--- src/rtl/button_conditioner.sv ---
// ----------------------------------------------------------------------------
// button_conditioner
//
// Conditions the three raw board push-buttons (left, right, shoot) before
// they reach the spaceship block.
//   raw pin -> two-flop synchroniser -> per-button debounce -> conditioning
//
// Left/right leave as debounced levels, each masked while the other is held
// so the ship stays put when both are pressed. Shoot leaves as a one-shot
// request that is raised on a debounced press and held until the next frame
// tick (xCoord==0 && yCoord==0) consumes it.
//
// Optional feature (compile-time macro BUTTON_CONDITIONER_AUTOFIRE_EN):
//   while shoot is held in playing mode, a new request is raised every
//   AUTOFIRE_FRAMES frame ticks. Without the macro a held button fires once.
//
// Parameters
//   DEBOUNCE_CYCLES  cycles an input must be stable before it is accepted
//   CNT_W            debounce counter width, must hold DEBOUNCE_CYCLES-1
//   AUTOFIRE_FRAMES  frame ticks between repeated shots (autofire only)
//
// Ports
//   clk            in   pixel clock
//   rst            in   synchronous, active-high reset
//   restart        in   game restart; clears shoot request / autofire state
//   mode     [1:0] in   game mode; 2 = playing
//   xCoord  [10:0] in   current VGA pixel x
//   yCoord  [10:0] in   current VGA pixel y
//   btn_*_raw      in   asynchronous raw buttons
//   button_left    out  debounced left, masked when right is also held
//   button_right   out  debounced right, masked when left is also held
//   button_shoot   out  pending shoot request, consumed at frame tick
//   shoot_stable   out  debounced shoot level
// ----------------------------------------------------------------------------
module button_conditioner #(
    parameter int          DEBOUNCE_CYCLES = 250000,
    parameter int          CNT_W           = 18,
    parameter logic [10:0] AUTOFIRE_FRAMES = 11'd30
) (
    input  logic        clk,
    input  logic        rst,
    input  logic        restart,
    input  logic [1:0]  mode,
    input  logic [10:0] xCoord,
    input  logic [10:0] yCoord,
    input  logic        btn_left_raw,
    input  logic        btn_right_raw,
    input  logic        btn_shoot_raw,
    output logic        button_left,
    output logic        button_right,
    output logic        button_shoot,
    output logic        shoot_stable
);

    localparam logic [CNT_W-1:0] CNT_LAST = CNT_W'(DEBOUNCE_CYCLES - 1);

    // Configuration sanity checks, evaluated at elaboration.
    if (DEBOUNCE_CYCLES < 1 || longint'(CNT_LAST) != longint'(DEBOUNCE_CYCLES - 1)) begin : g_bad_cnt_w
        $error("CNT_W too narrow for DEBOUNCE_CYCLES");
    end
    if (AUTOFIRE_FRAMES == 11'd0) begin : g_bad_af
        $error("AUTOFIRE_FRAMES must be non-zero");
    end

    // Bit order in all per-button vectors: [0]=left, [1]=right, [2]=shoot.
    logic [2:0]       raw;
    logic [2:0]       sync_p0;
    logic [2:0]       sync_p1;
    logic [2:0]       stable;
    logic [CNT_W-1:0] cnt [3];

    logic stable_s_d;
    logic pending;
    logic frame_tick;
    logic playing;
    logic set_evt;
    logic af_fire;

    assign raw        = {btn_shoot_raw, btn_right_raw, btn_left_raw};
    assign frame_tick = (xCoord == 11'd0) && (yCoord == 11'd0);
    assign playing    = (mode == 2'd2);
    assign set_evt    = stable[2] & ~stable_s_d;

    // ---- stage p0/p1: two-flop synchroniser --------------------------------
    always_ff @(posedge clk) begin
        if (rst) begin
            sync_p0 <= '0;
            sync_p1 <= '0;
        end else begin
            sync_p0 <= raw;
            sync_p1 <= sync_p0;
        end
    end

    // ---- debounce: accept a level only after it has held for the full count
    always_ff @(posedge clk) begin
        if (rst) begin
            stable <= '0;
            for (int i = 0; i < 3; i++) begin
                cnt[i] <= '0;
            end
        end else begin
            for (int i = 0; i < 3; i++) begin
                if (sync_p1[i] == stable[i]) begin
                    cnt[i] <= '0;
                end else if (cnt[i] == CNT_LAST) begin
                    stable[i] <= sync_p1[i];
                    cnt[i]    <= '0;
                end else begin
                    cnt[i] <= cnt[i] + CNT_W'(1);
                end
            end
        end
    end

    // ---- output conditioning: left/right masking ---------------------------
    always_ff @(posedge clk) begin
        if (rst) begin
            button_left  <= 1'b0;
            button_right <= 1'b0;
        end else begin
            button_left  <= stable[0] & ~stable[1];
            button_right <= stable[1] & ~stable[0];
        end
    end

    // ---- output conditioning: shoot request --------------------------------
    // A set in the tick cycle beats the consume, so a press landing exactly on
    // the tick is delivered at the following tick instead of being dropped.
    always_ff @(posedge clk) begin
        if (rst) begin
            stable_s_d <= 1'b0;
            pending    <= 1'b0;
        end else begin
            stable_s_d <= stable[2];
            if (restart || !playing) begin
                pending <= 1'b0;
            end else if (set_evt || af_fire) begin
                pending <= 1'b1;
            end else if (frame_tick) begin
                pending <= 1'b0;
            end
        end
    end

`ifdef BUTTON_CONDITIONER_AUTOFIRE_EN
    logic [10:0] af_cnt;

    // Fires on the tick that completes AUTOFIRE_FRAMES held frames.
    assign af_fire = frame_tick && stable[2] && playing && !set_evt &&
                     (af_cnt == AUTOFIRE_FRAMES - 11'd1);

    always_ff @(posedge clk) begin
        if (rst || restart || !playing || !stable[2] || set_evt) begin
            af_cnt <= '0;
        end else if (frame_tick) begin
            af_cnt <= af_fire ? 11'd0 : af_cnt + 11'd1;
        end
    end
`else
    assign af_fire = 1'b0;
`endif

    assign button_shoot = pending;
    assign shoot_stable = stable[2];

endmodule

--- config.mk ---
export PLATFORM = ihp-sg13g2
export DESIGN_NAME = button_conditioner
export DESIGN_NICKNAME = d
export VERILOG_FILES = /design/src/rtl/button_conditioner.sv
export SDC_FILE = /design/constraint.sdc
export NUM_CORES = 1
export LEC_CHECK = 0
export BUFFER_PORTS_ARGS = -buffer_cell sg13g2_buf_1
export CORE_ASPECT_RATIO = 0.5
export CORE_MARGIN = 18
export CORE_UTILIZATION = 40
export CTS_CLUSTER_SIZE = 5
export DETAILED_ROUTE_END_ITERATION = 8
export REMOVE_ABC_BUFFERS = 1
export SYNTH_ARGS = -nofsm -noshare
export SYNTH_HDL_FRONTEND = slang
export SYNTH_SLANG_ARGS = --single-unit
--- constraint.sdc ---
create_clock -name clk -period 1.6 [get_ports clk]
set_clock_uncertainty 0.1 [all_clocks]
set_input_delay 0 -clock clk [delete_from_list [all_inputs] [get_ports clk]]
set_output_delay 0 -clock clk [all_outputs]
set_load 0.02 [all_outputs]
--- ihp-sg13g2_excerpts/config.mk ---
# Some lines of ihp-sg13g2/config.mk
# A value set with ?= is a default, which the design's own settings replace.
export DONT_USE_CELLS += \
sg13g2_lgcp_1 \
sg13g2_sighold \
sg13g2_slgcp_1 \
sg13g2_dfrbp_2
export MIN_ROUTING_LAYER    ?= Metal2
export MAX_ROUTING_LAYER    ?= Metal5
--- ihp-sg13g2_excerpts/tech.lef ---
# Some lines of ihp-sg13g2/lef/sg13g2_tech.lef
LAYER Metal1
  TYPE ROUTING ;
  DIRECTION HORIZONTAL ;
  PITCH 0.42 ;
  WIDTH 0.16 ;
END Metal1
LAYER Metal2
  TYPE ROUTING ;
  DIRECTION VERTICAL ;
  PITCH 0.48 ;
  WIDTH 0.20 ;
END Metal2
LAYER Metal3
  TYPE ROUTING ;
  DIRECTION HORIZONTAL ;
  PITCH 0.42 ;
  WIDTH 0.20 ;
END Metal3
LAYER Metal4
  TYPE ROUTING ;
  DIRECTION VERTICAL ;
  PITCH 0.48 ;
  WIDTH 0.20 ;
END Metal4
LAYER Metal5
  TYPE ROUTING ;
  DIRECTION HORIZONTAL ;
  PITCH 0.42 ;
  WIDTH 0.20 ;
END Metal5
# Some lines of ihp-sg13g2/lef/sg13g2_stdcell.lef
SITE CoreSite
  CLASS CORE ;
  SIZE 0.48 BY 3.78 ;
END CoreSite
--- ihp-sg13g2_excerpts/setRC.tcl ---
# Some lines of ihp-sg13g2/setRC.tcl
# Resistance in kohm and capacitance in pF, per um of wire. Final timing uses extracted values instead.
set_layer_rc -layer Metal2 -resistance 2.53519E-03 -capacitance 1.69121E-04
set_layer_rc -layer Metal3 -resistance 1.54329E-03 -capacitance 1.82832E-04
set_layer_rc -layer Metal4 -resistance 6.31424E-04 -capacitance 1.66454E-04
set_layer_rc -layer Metal5 -resistance 6.84051E-04 -capacitance 8.57431E-05
set_wire_rc -signal -resistance 2.07259E-03 -capacitance 1.73072E-04
set_wire_rc -clock -resistance 2.48603E-03 -capacitance 1.44812E-04
--- ihp-sg13g2_excerpts/cells.lib ---
/* Parts of the Liberty data used for synthesis and timing (excerpt, values as in the source). It
   holds, for a selection of cell families, the type with the most total area after synthesis of the
   first run. Some cells of the worst setup path after layout of the first run are included. Delay
   tables are given for some arcs of that path, cut to the rows and columns near its slews and
   loads. Further tables are examples, with their first few index points only. Everything else is
   left out. */
/* ihp-sg13g2/lib/sg13g2_stdcell_typ_1p20V_25C.lib */
library (sg13g2_stdcell_typ_1p20V_25C) {
  delay_model : table_lookup;
  capacitive_load_unit (1,pf);
  leakage_power_unit : "1pW";
  time_unit : "1ns";
  voltage_unit : "1V";
  nom_temperature : 25;
  nom_voltage : 1.2;
  operating_conditions (sg13g2_stdcell_typ_1p20V_25C) {
    process : 1;
    temperature : 25;
    voltage : 1.2;
  }
  lu_table_template (TIMING_DELAY_7x7ds1) {
    variable_1 : input_net_transition;
    variable_2 : total_output_net_capacitance;
  }
  power_lut_template (passive_POWER_7x1ds1) {
    variable_1 : input_transition_time;
  }
  cell (sg13g2_buf_1) {
    area : 7.2576;
    pin (X) {
      direction : "output";
      function : "A";
      timing () {
        related_pin : "A";
        timing_sense : positive_unate;
        timing_type : combinational;
        cell_fall (TIMING_DELAY_7x7ds1) {
          index_1 ("0.0186, 0.0966, 0.174, 0.3294, 0.6408");
          index_2 ("0.001, 0.0234, 0.039");
          values ( \
            "0.0526983, 0.107891, 0.142774", \
            "0.0854813, 0.142136, 0.177085", \
            "0.105421, 0.163464, 0.198522", \
            "0.132725, 0.194589, 0.229552", \
            "0.16867, 0.237272, 0.27227" \
          );
        }
      }
    }
    pin (A) {
      direction : "input";
      capacitance : 0.00226339;
    }
  }
  cell (sg13g2_dfrbpq_1) {
    area : 48.9888;
    cell_leakage_power : 510.516;
    pin (Q) {
      direction : "output";
      function : "IQ";
      timing () {
        related_pin : "CLK";
        timing_sense : non_unate;
        timing_type : rising_edge;
        cell_rise (TIMING_DELAY_7x7ds1) {
          index_1 ("0.0186, 0.0966");
          index_2 ("0.001, 0.0234");
          values ( \
            "0.156312, 0.221556", \
            "0.193883, 0.259702" \
          );
        }
      }
    }
    pin (CLK) {
      direction : "input";
      capacitance : 0.00276968;
      internal_power () {
        rise_power (passive_POWER_7x1ds1) {
          index_1 ("0.0186, 0.0966, 0.174");
          values ( \
            "0.0110468, 0.0106605, 0.0106869" \
          );
        }
      }
    }
    pin (D) {
      direction : "input";
      capacitance : 0.00141962;
    }
    pin (RESET_B) {
      direction : "input";
      capacitance : 0.00508666;
    }
    ff (IQ,IQN) {
      clear : "RESET_B'";
      clocked_on : "CLK";
      next_state : "D";
    }
  }
  cell (sg13g2_mux2_1) {
    area : 18.144;
    cell_leakage_power : 246.339;
    pin (X) {
      direction : "output";
      function : "(!S*A0)+(S*A1)";
    }
    pin (A0) {
      direction : "input";
      capacitance : 0.00278055;
    }
    pin (A1) {
      direction : "input";
      capacitance : 0.00288461;
    }
    pin (S) {
      direction : "input";
      capacitance : 0.00505031;
    }
  }
  cell (sg13g2_nand4_1) {
    area : 10.8864;
    cell_leakage_power : 91.5718;
    pin (Y) {
      direction : "output";
      function : "!(A*B*C*D)";
    }
    pin (A) {
      direction : "input";
      capacitance : 0.00287103;
    }
    pin (B) {
      direction : "input";
      capacitance : 0.00301034;
    }
    pin (C) {
      direction : "input";
      capacitance : 0.00302907;
    }
    pin (D) {
      direction : "input";
      capacitance : 0.00299934;
    }
  }
  cell (sg13g2_nor3_1) {
    area : 9.072;
    cell_leakage_power : 95.0841;
    pin (Y) {
      direction : "output";
      function : "!(A+B+C)";
      timing () {
        related_pin : "C";
        timing_sense : negative_unate;
        timing_type : combinational;
        cell_rise (TIMING_DELAY_7x7ds1) {
          index_1 ("0.0186, 0.0966, 0.174");
          index_2 ("0.001, 0.0234");
          values ( \
            "0.05497, 0.255903", \
            "0.079928, 0.28532", \
            "0.0963977, 0.315647" \
          );
        }
      }
    }
    pin (A) {
      direction : "input";
      capacitance : 0.00301098;
    }
    pin (B) {
      direction : "input";
      capacitance : 0.00302226;
    }
    pin (C) {
      direction : "input";
      capacitance : 0.00289876;
    }
  }
  cell (sg13g2_xnor2_1) {
    area : 14.5152;
    cell_leakage_power : 194.767;
    pin (Y) {
      direction : "output";
      function : "!(A^B)";
      timing () {
        related_pin : "B";
        timing_sense : non_unate;
        timing_type : combinational;
        cell_fall (TIMING_DELAY_7x7ds1) {
          index_1 ("0.0186, 0.0966, 0.174");
          index_2 ("0.001, 0.0234");
          values ( \
            "0.0417193, 0.137047", \
            "0.0675306, 0.173567", \
            "0.0833229, 0.204682" \
          );
        }
      }
    }
    pin (A) {
      direction : "input";
      capacitance : 0.00562179;
    }
    pin (B) {
      direction : "input";
      capacitance : 0.00508831;
    }
  }
}
# == After elaboration in Yosys (flattened, before gate mapping) ==
# Memories as Yosys holds them, arrays and structs flattened.
# Cells that the tools add are included.
# word_totals
latch_bits,0
ram_bits,54
n_memories,1
rom_bits,0
input_bits,30
word_cells,94
reg_bits,13
output_inout_bits,4
# mem_list
name,words,word_bits,rd,rd_clocked_by_memory_dff,wr,line_no,text
cnt,3,18,3,0,3,70,logic [CNT_W-1:0] cnt [3];
# op_classes
mux,46
shift,0
reduce_logical,10
order_cmp,0
n_addsub,3
n_mul,0
n_bitwise,18
n_eq_ne,7
div,0
# ops
operator,n
$mux 18,9
$add 18x1->18 const B,3
$eq 18x18->1 const B,3
$mux 1,37
$logic_not 11->1,2
$or 1x1->1,9
$not 1->1,6
$reduce_and 2->1,3
$and 1x1->1,3
$eq 1x1->1,3
$eq 2x2->1 const B,1
$reduce_bool 2->1,1
$reduce_or 2->1,1
$logic_and 1x1->1,1
$logic_not 1->1,1
$logic_or 1x1->1,1

# == Longest topological paths before layout ==
# Gate-level depths: netlist of the first run.
# An unclocked memory read counts as a cell.
# logic_depth
ltp_word,8
depth_mapped,5
depth_no_buf,4

# == Worst setup path before layout of the first run ==
# No wires, ideal clock.
# synth_path
path_kind,reg-to-reg
start,memory cnt[0][0]
end,memory cnt[0][16]
required_ps,1361
synth_period_minus_slack_ps,1286
t_arrival_ps,1047
stages_incl_launch_ff,5
setup_slack_ps,314
setup_ps,139
path_buffers,0
cell_sequence,dfrbpq_1 > nand4_1 > nor4_1 > mux2_1 > nor4_1
# synth_lines
element,line_no
start: declaration,70

# == Use of the excerpt's cells after synthesis of the first run ==
# synth_cell_usage
cell_type,n,total_area_um2
dfrbpq_1,67,3282.2
xnor2_1,38,551.6
nor3_1,49,444.5
mux2_1,9,163.3
nand4_1,14,152.4
buf_1,12,87.1
other types (17),148,1415.2
all cells,337,6096.4

# == Cell delays on the worst setup path of the routed design of the first run ==
# With extracted wires. A load is pins plus wire; the timer also models wire resistance, so a delay can differ from the table's value at that load.
# layout_launch
path_kind,reg-to-reg
launch_clock_arrival_ns,0.2910
# layout_arcs
cell_type,arc,edges,input_wire_delay_ns,in_slew_ns,load_pF,cell_delay_ns,t_out_ns
dfrbpq_1,CLK to Q,rise to rise,0.0000,0.0270,0.0212,0.2192,0.5103
nand4_1,B to Y,rise to fall,0.0002,0.0933,0.0214,0.2630,0.7734
buf_1,A to X,fall to fall,0.0002,0.2611,0.0140,0.1557,0.9293
buf_1,A to X,fall to fall,0.0001,0.0573,0.0292,0.1376,1.0670
nor4_1,A to Y,fall to rise,0.0003,0.0962,0.0057,0.1976,1.2650
xnor2_1,B to Y,rise to fall,0.0000,0.1601,0.0037,0.0948,1.3599
nor3_1,C to Y,fall to rise,0.0000,0.0493,0.0032,0.0847,1.4446
# layout_capture
t_arrival_ns,1.4446
required_ns,1.6508
setup_slack_ns,0.2063

==> results of run 1 <==
## layer usage
layer   wire (um)  track usage [%]
Metal5          0                0
Metal4         60                0
Metal3       3628            7.714
Metal2       5336            13.07
## cells by family (layout without fill, tap and decap cells)
family | Yosys count | after routing | share of synthesized area [%]
and+or+nand+nor | 173 | 173 | 27.62
DFF | 67 | 67 | 53.84
xor gates and xnor gates | 48 | 48 | 11.43
buffers and inverters | 34 | 119 | 3.571
muxes | 9 | 9 | 2.679
AOI/OAI and AO/OA | 5 | 5 | 0.7440
other | 1 | 67 | 0.1190
## metrics by stage
stage | hold WS, ps | setup WS, ps | cell area, um^2 | power [uW] | cells
detailed placement | 50.64 | 213.6 | 6902 | 2355 | 445
CTS | 2.339 | 214.6 | 7934 | 4517 | 488
global route | 25.99 | 74.52 | 7934 | 4606 | 488
floorplan | -47.22 | -71.68 | 6461 | 2329 | 388
finish | 10.96 | 206.3 | 7934 | 4471 | 488
global placement | 49.43 | 260.6 | 6902 | 2354 | 445
## worst max-delay path: stages, from the launching register on
cell and delay [ps]:
dfrbpq_1 220, nand4_1 260, buf_1 160, buf_1 140, nor4_1 200, xnor2_1 90
nor3_1 80
## how the worst min path moves through the flow
stage             startpoint               endpoint  slack (ps)  depth (start not counted)
5_1_grt                  rst  cnt[0][11]$_SDFF_PN0_          30                          3
4_1_cts                  rst  cnt[0][11]$_SDFF_PN0_           2                          3
6_report                 rst  cnt[0][11]$_SDFF_PN0_          10                          3
3_5_place_dp    btn_left_raw  sync_p0[0]$_SDFF_PP0_          50                          2
3_3_place_gp   btn_shoot_raw  sync_p0[2]$_SDFF_PP0_          50                          2
2_1_floorplan            rst  sync_p0[0]$_SDFF_PP0_         -50                          1
## layout make-up
class	instances	share of cell area, %
Clock buffer	17	9.444
Clock inverter	13	0.8918
Inverter	19	1.303
Multi-Input combinational cell	235	32.63
Sequential cell	67	41.37
Tie cell	67	6.129
Timing Repair Buffer	70	8.232
## power by group through the flow
stage	logic, uW	clock network (uW)	registers [uW]
floorplan	29.9	0	2300
global placement	53.6	0	2300
detailed placement	54.7	0	2300
CTS	67.2	2170	2280
global route	78.9	2250	2280
finish	69.8	2120	2280
## flip-flops by register name, indices dropped and copies added (netlist names)
signal	cells
button_left	1
button_right	1
button_shoot	1
cnt	54
stable	3
stable_s_d	1
sync_p0	3
sync_p1	3
## Yosys cell counts
library cell / count
xnor2_1: 38
nor3_1: 49
dfrbpq_1: 67
inv_1: 19
or4_1: 6
nor2b_1: 11
nor4_1: 24
and4_1: 1
buf_2: 3
nand2_1: 13
o21ai_1: 1
and3_1: 3
buf_1: 12
nor4_2: 5
mux2_1: 9
nor2_1: 24
nand4_1: 14
a21oi_1: 4
and2_1: 4
nand3_1: 15
xor2_1: 10
tiehi: 1
nand2b_1: 4
==> impl_metrics.env, run 1 <==
export IMPL_power_frac_seq_pct=51.0
export IMPL_multi_input_area_um2=2589
export IMPL_grt_usage_pct=5.036
export IMPL_cts_tree="built"
export IMPL_drt_pass1_iterations=4
export IMPL_fp_dieH_um=123.3
export IMPL_crit_path_end="cnt[1][12]$_SDFF_PN0_"
export IMPL_grt_max_degree=17
export IMPL_ctsLongestPathBuffers=2
export IMPL_grt_overflow=0
export IMPL_ant_nets=0
export IMPL_synth_top_cell_area_share_pct=53.84
export IMPL_wl_mm=9.026
export IMPL_r2r_slack_ps=210
export IMPL_antenna_found_initial=0
export IMPL_max_slew_margin_pct=85.30
export IMPL_grt_pass1_vias=2591
export IMPL_vias=2537
export IMPL_root_buffer="buf_8"
export IMPL_final_setup_tns_ps=0
export IMPL_grt_setup_unrepaired="no"
export IMPL_first_iter_violations=99
export IMPL_vias_per_cell=5.199
export IMPL_area_growth_pct=30.15
export IMPL_finalHoldViolCount=0
export IMPL_clk_pin_slew_worst_paths_ps=30
export IMPL_p_int_uw=3828
export IMPL_worstSetupPathType="reg -> reg"
export IMPL_place_congestion=0.4411
export IMPL_power_switching_uw=643.0
export IMPL_powerDensity_nw_per_um2=563.5
export IMPL_core_area_um2=14490
export IMPL_status="finished with violations"
export IMPL_r2r_end="cnt[1][12]$_SDFF_PN0_"
export IMPL_cts_resized=0
export IMPL_regArea_um2=3282
export IMPL_drcViolationCount=0
export IMPL_die_x_um=210.6
export IMPL_clock_sinks=67
export IMPL_worst_pin_slew_ps=368.5
export IMPL_ir_drop_mv=5.600
export IMPL_row_count=22
export IMPL_ys_warn_count=1
export IMPL_startpoint="cnt[1][0]$_SDFF_PN0_"
export IMPL_post_route_period_util_pct=87.11
export IMPL_nets=507
export IMPL_max_cap_violations=0
export IMPL_p_leak_uw=0.4490
export IMPL_grt_first_pass_wirelength_mm=15.21
export IMPL_avgSynthCellArea_um2=18.09
export IMPL_clock_fmax_mhz=717.5
export IMPL_hpwl_mm=6.636
export IMPL_drv_slew=0
export IMPL_syn_inst=337
export IMPL_violations="fanout limit"
export IMPL_postCtsSetupBuffers=0
export IMPL_crit_arrival_ps=1440
export IMPL_combPwrFrac_pct=1.6
export IMPL_post_route_min_period_ps=1394
export IMPL_critPathMaxFanout=7
export IMPL_netlist_area_um2=6096
export IMPL_hold_buffers=13
export IMPL_yosysSeqAreaShare_pct=53.84
export IMPL_critPathCaptureType="register"
export IMPL_required_ps=1650
export IMPL_floorplan_initialDensity_pct=42.07
export IMPL_post_drt_wl_per_cell_um=18.50
export IMPL_portBuffers=33
export IMPL_htreeDepth=4
export IMPL_final_core_util_pct=54.76
export IMPL_clock_latency_ps=290
export IMPL_drive_gt1_share_pct=5.943
export IMPL_layout_common_cells="dfrbpq_1 (67), tiehi (67), buf_1 (50)"
export IMPL_worstRegToRegCells=6
export IMPL_ys_types=23
export IMPL_tap_cells=0
export IMPL_finalSetupViolCount=0
export IMPL_r2r_start="cnt[1][0]$_SDFF_PN0_"
export IMPL_synth_top_cells_by_area="dfrbpq_1 (54%), xnor2_1 (9.0%), nor3_1 (7.3%)"
export IMPL_p_clk_share_pct=47.4
export IMPL_n_fill_cell=803
export IMPL_synth_seq_cells=67
export IMPL_die_area_um2=25960
export IMPL_drv_fanout=1
export IMPL_io_pins=34
export IMPL_synthDominantAreaCellType="dfrbpq_1"
export IMPL_crit_path_start_kind="register"
export IMPL_switching_share_pct=14.38
export IMPL_antennaDiodeCount=0
export IMPL_cts_buffers=17
export IMPL_hp_class="in -> reg"
Note: power is estimated with default switching activity, not from simulation.
==> run 2, diff against run 1 <==
--- a/config.mk
+++ b/config.mk
@@ -8,7 +8,7 @@
 export BUFFER_PORTS_ARGS = -buffer_cell sg13g2_buf_1
 export CORE_ASPECT_RATIO = 0.5
 export CORE_MARGIN = 18
-export CORE_UTILIZATION = 40
+export CORE_UTILIZATION = 45
 export CTS_CLUSTER_SIZE = 5
 export DETAILED_ROUTE_END_ITERATION = 8
 export REMOVE_ABC_BUFFERS = 1
==> impl_metrics.env, run 2 (synthesized netlist as in run 1, its figures left out) <==
export IMPL_power_uw=4483
export IMPL_vias=2611
export IMPL_die_x_um=200.6
export IMPL_dpl_cell_count=442
export IMPL_p_leak_uw=0.3674
export IMPL_highest_layer="Metal4"
export IMPL_metal4_wirelength_um=69
export IMPL_wl_mm=9.436
export IMPL_first_iter_violations=180
export IMPL_post_route_period_util_pct=95.76
export IMPL_ant_nets=0
export IMPL_grt_usage_pct=5.807
export IMPL_worstSetupPathType="in -> reg"
export IMPL_max_slew_margin_pct=84.89
export IMPL_postCtsSetupBuffers=0
export IMPL_cts_tree="built"
export IMPL_post_route_min_period_ps=1532
export IMPL_crit_arrival_ps=1600
export IMPL_drv_fanout=1
export IMPL_drv_slew=0
export IMPL_die_area_um2=23730
export IMPL_drcViolationCount=0
export IMPL_finalHoldViolCount=0
export IMPL_hp_class="reg -> reg"
export IMPL_crit_path_start_kind="input pin"
export IMPL_ir_drop_mv=5.302
export IMPL_fp_dieH_um=118.3
export IMPL_ctsLongestPathBuffers=2
export IMPL_max_cap_violations=0
export IMPL_grt_first_pass_wirelength_mm=15.95
export IMPL_dr_wl_metal3_mm=3.528
export IMPL_area_growth_pct=28.66
export IMPL_portBuffers=33
export IMPL_r2r_slack_ps=190
export IMPL_violations="fanout limit"
export IMPL_top_register="cnt"
export IMPL_fin_cells=482
export IMPL_root_buffer="buf_8"
export IMPL_core_area_um2=13030
export IMPL_clock_sinks=67
export IMPL_largest_register_ffs=54
export IMPL_powerDensity_nw_per_um2=571.5
export IMPL_drt_pass1_iterations=4
export IMPL_grt_overflow=0
export IMPL_final_setup_tns_ps=0
export IMPL_place_congestion=0.4568
export IMPL_whs_ps=155.2
export IMPL_floorplan_initialDensity_pct=46.78
export IMPL_status="finished with violations"
export IMPL_required_ps=1670
export IMPL_tap_cells=0
export IMPL_nets=501
export IMPL_clock_fmax_mhz=652.7
export IMPL_worst_pin_slew_ps=378.8
export IMPL_row_count=21
export IMPL_grt_setup_unrepaired="no"
export IMPL_vias_per_cell=5.417
export IMPL_antenna_found_initial=0
export IMPL_wl_metal2_mm=5.838
export IMPL_critPathCaptureType="register"
export IMPL_postLayoutSetupSlackWorst_ps=67.79
export IMPL_critPathMaxFanout=6
export IMPL_grt_pass1_vias=2714
export IMPL_place_ws_ps=192.6
export IMPL_layout_common_cells="dfrbpq_1 (67), tiehi (67), buf_1 (53)"
export IMPL_hpwl_mm=6.943
export IMPL_grt_max_degree=17
export IMPL_clk_pin_slew_worst_paths_ps=30
export IMPL_cts_buffers=17
export IMPL_post_drt_wl_per_cell_um=19.58
export IMPL_htreeDepth=4
export IMPL_io_pins=34
export IMPL_clock_latency_ps=290
export IMPL_drive_gt1_share_pct=4.772
export IMPL_finalSetupViolCount=0
export IMPL_antennaDiodeCount=0
==> run 2: cell types whose count changed in the layout (fill, tap and decap cells not counted), sizes merged <==
cell / previous run / this run
buf: 74 / 71
dlygate4sd3: 13 / 10
==> run 2: worst max-delay path: stages <==
cell,delay [ps]
dlygate4sd3_1,360
buf_1,110
buf_4,110
or4_1,200
dlygate4sd3_1,380
a21oi_1,70
dlygate4sd3_1,380
==> run 2: what timing repair did <==
item | CTS | global route
hold endpoints to repair | 9 | 0
hold buffers | 10 | 0
endpoints found under the setup margin | 0 | 1
resized for setup | 0 | 2
==> run 2: layer usage <==
layer   vias up  GRT usage, %
Metal5        -             0
Metal4        0       0.05653
Metal1     1449             -
Metal2     1135         15.24
Metal3       27         8.664
==> run 2: path summary, 6_finish.rpt <==
check,cells past startpoint,to,startpoint
worst max-delay path,7,button_shoot$_SDFFE_PP0P_,rst
worst min-delay path,1,sync_p1[0]$_SDFF_PP0_,sync_p0[0]$_SDFF_PP0_
worst max register to register,5,cnt[1][6]$_SDFF_PN0_,cnt[1][7]$_SDFF_PN0_
worst min register to register,1,sync_p1[0]$_SDFF_PP0_,sync_p0[0]$_SDFF_PP0_
==> run 2: layout make-up <==
cell class,instances,area (um^2)
Fill cell,665,5187
Sequential cell,67,3282
Multi-Input combinational cell,235,2589
Clock buffer,17,749.3
Timing Repair Buffer,64,562.5
Tie cell,67,486.3
Inverter,19,103.4
Clock inverter,13,70.76
==> run 2: power by group <==
| part | switching [uW] | internal (uW) |
|---|---|---|
| sequential | 3.07 | 2280 |
| clock | 614 | 1520 |
| combinational | 37.5 | 32.9 |
| total | 655 | 3830 |
==> run 2: stage by stage <==
step,cell area [um^2],util [%]
floorplan,6461,-
global placement,6853,52.59
detailed placement,6853,52.59
CTS,7836,60.14
global route,7844,60.19
finish,7844,60.19
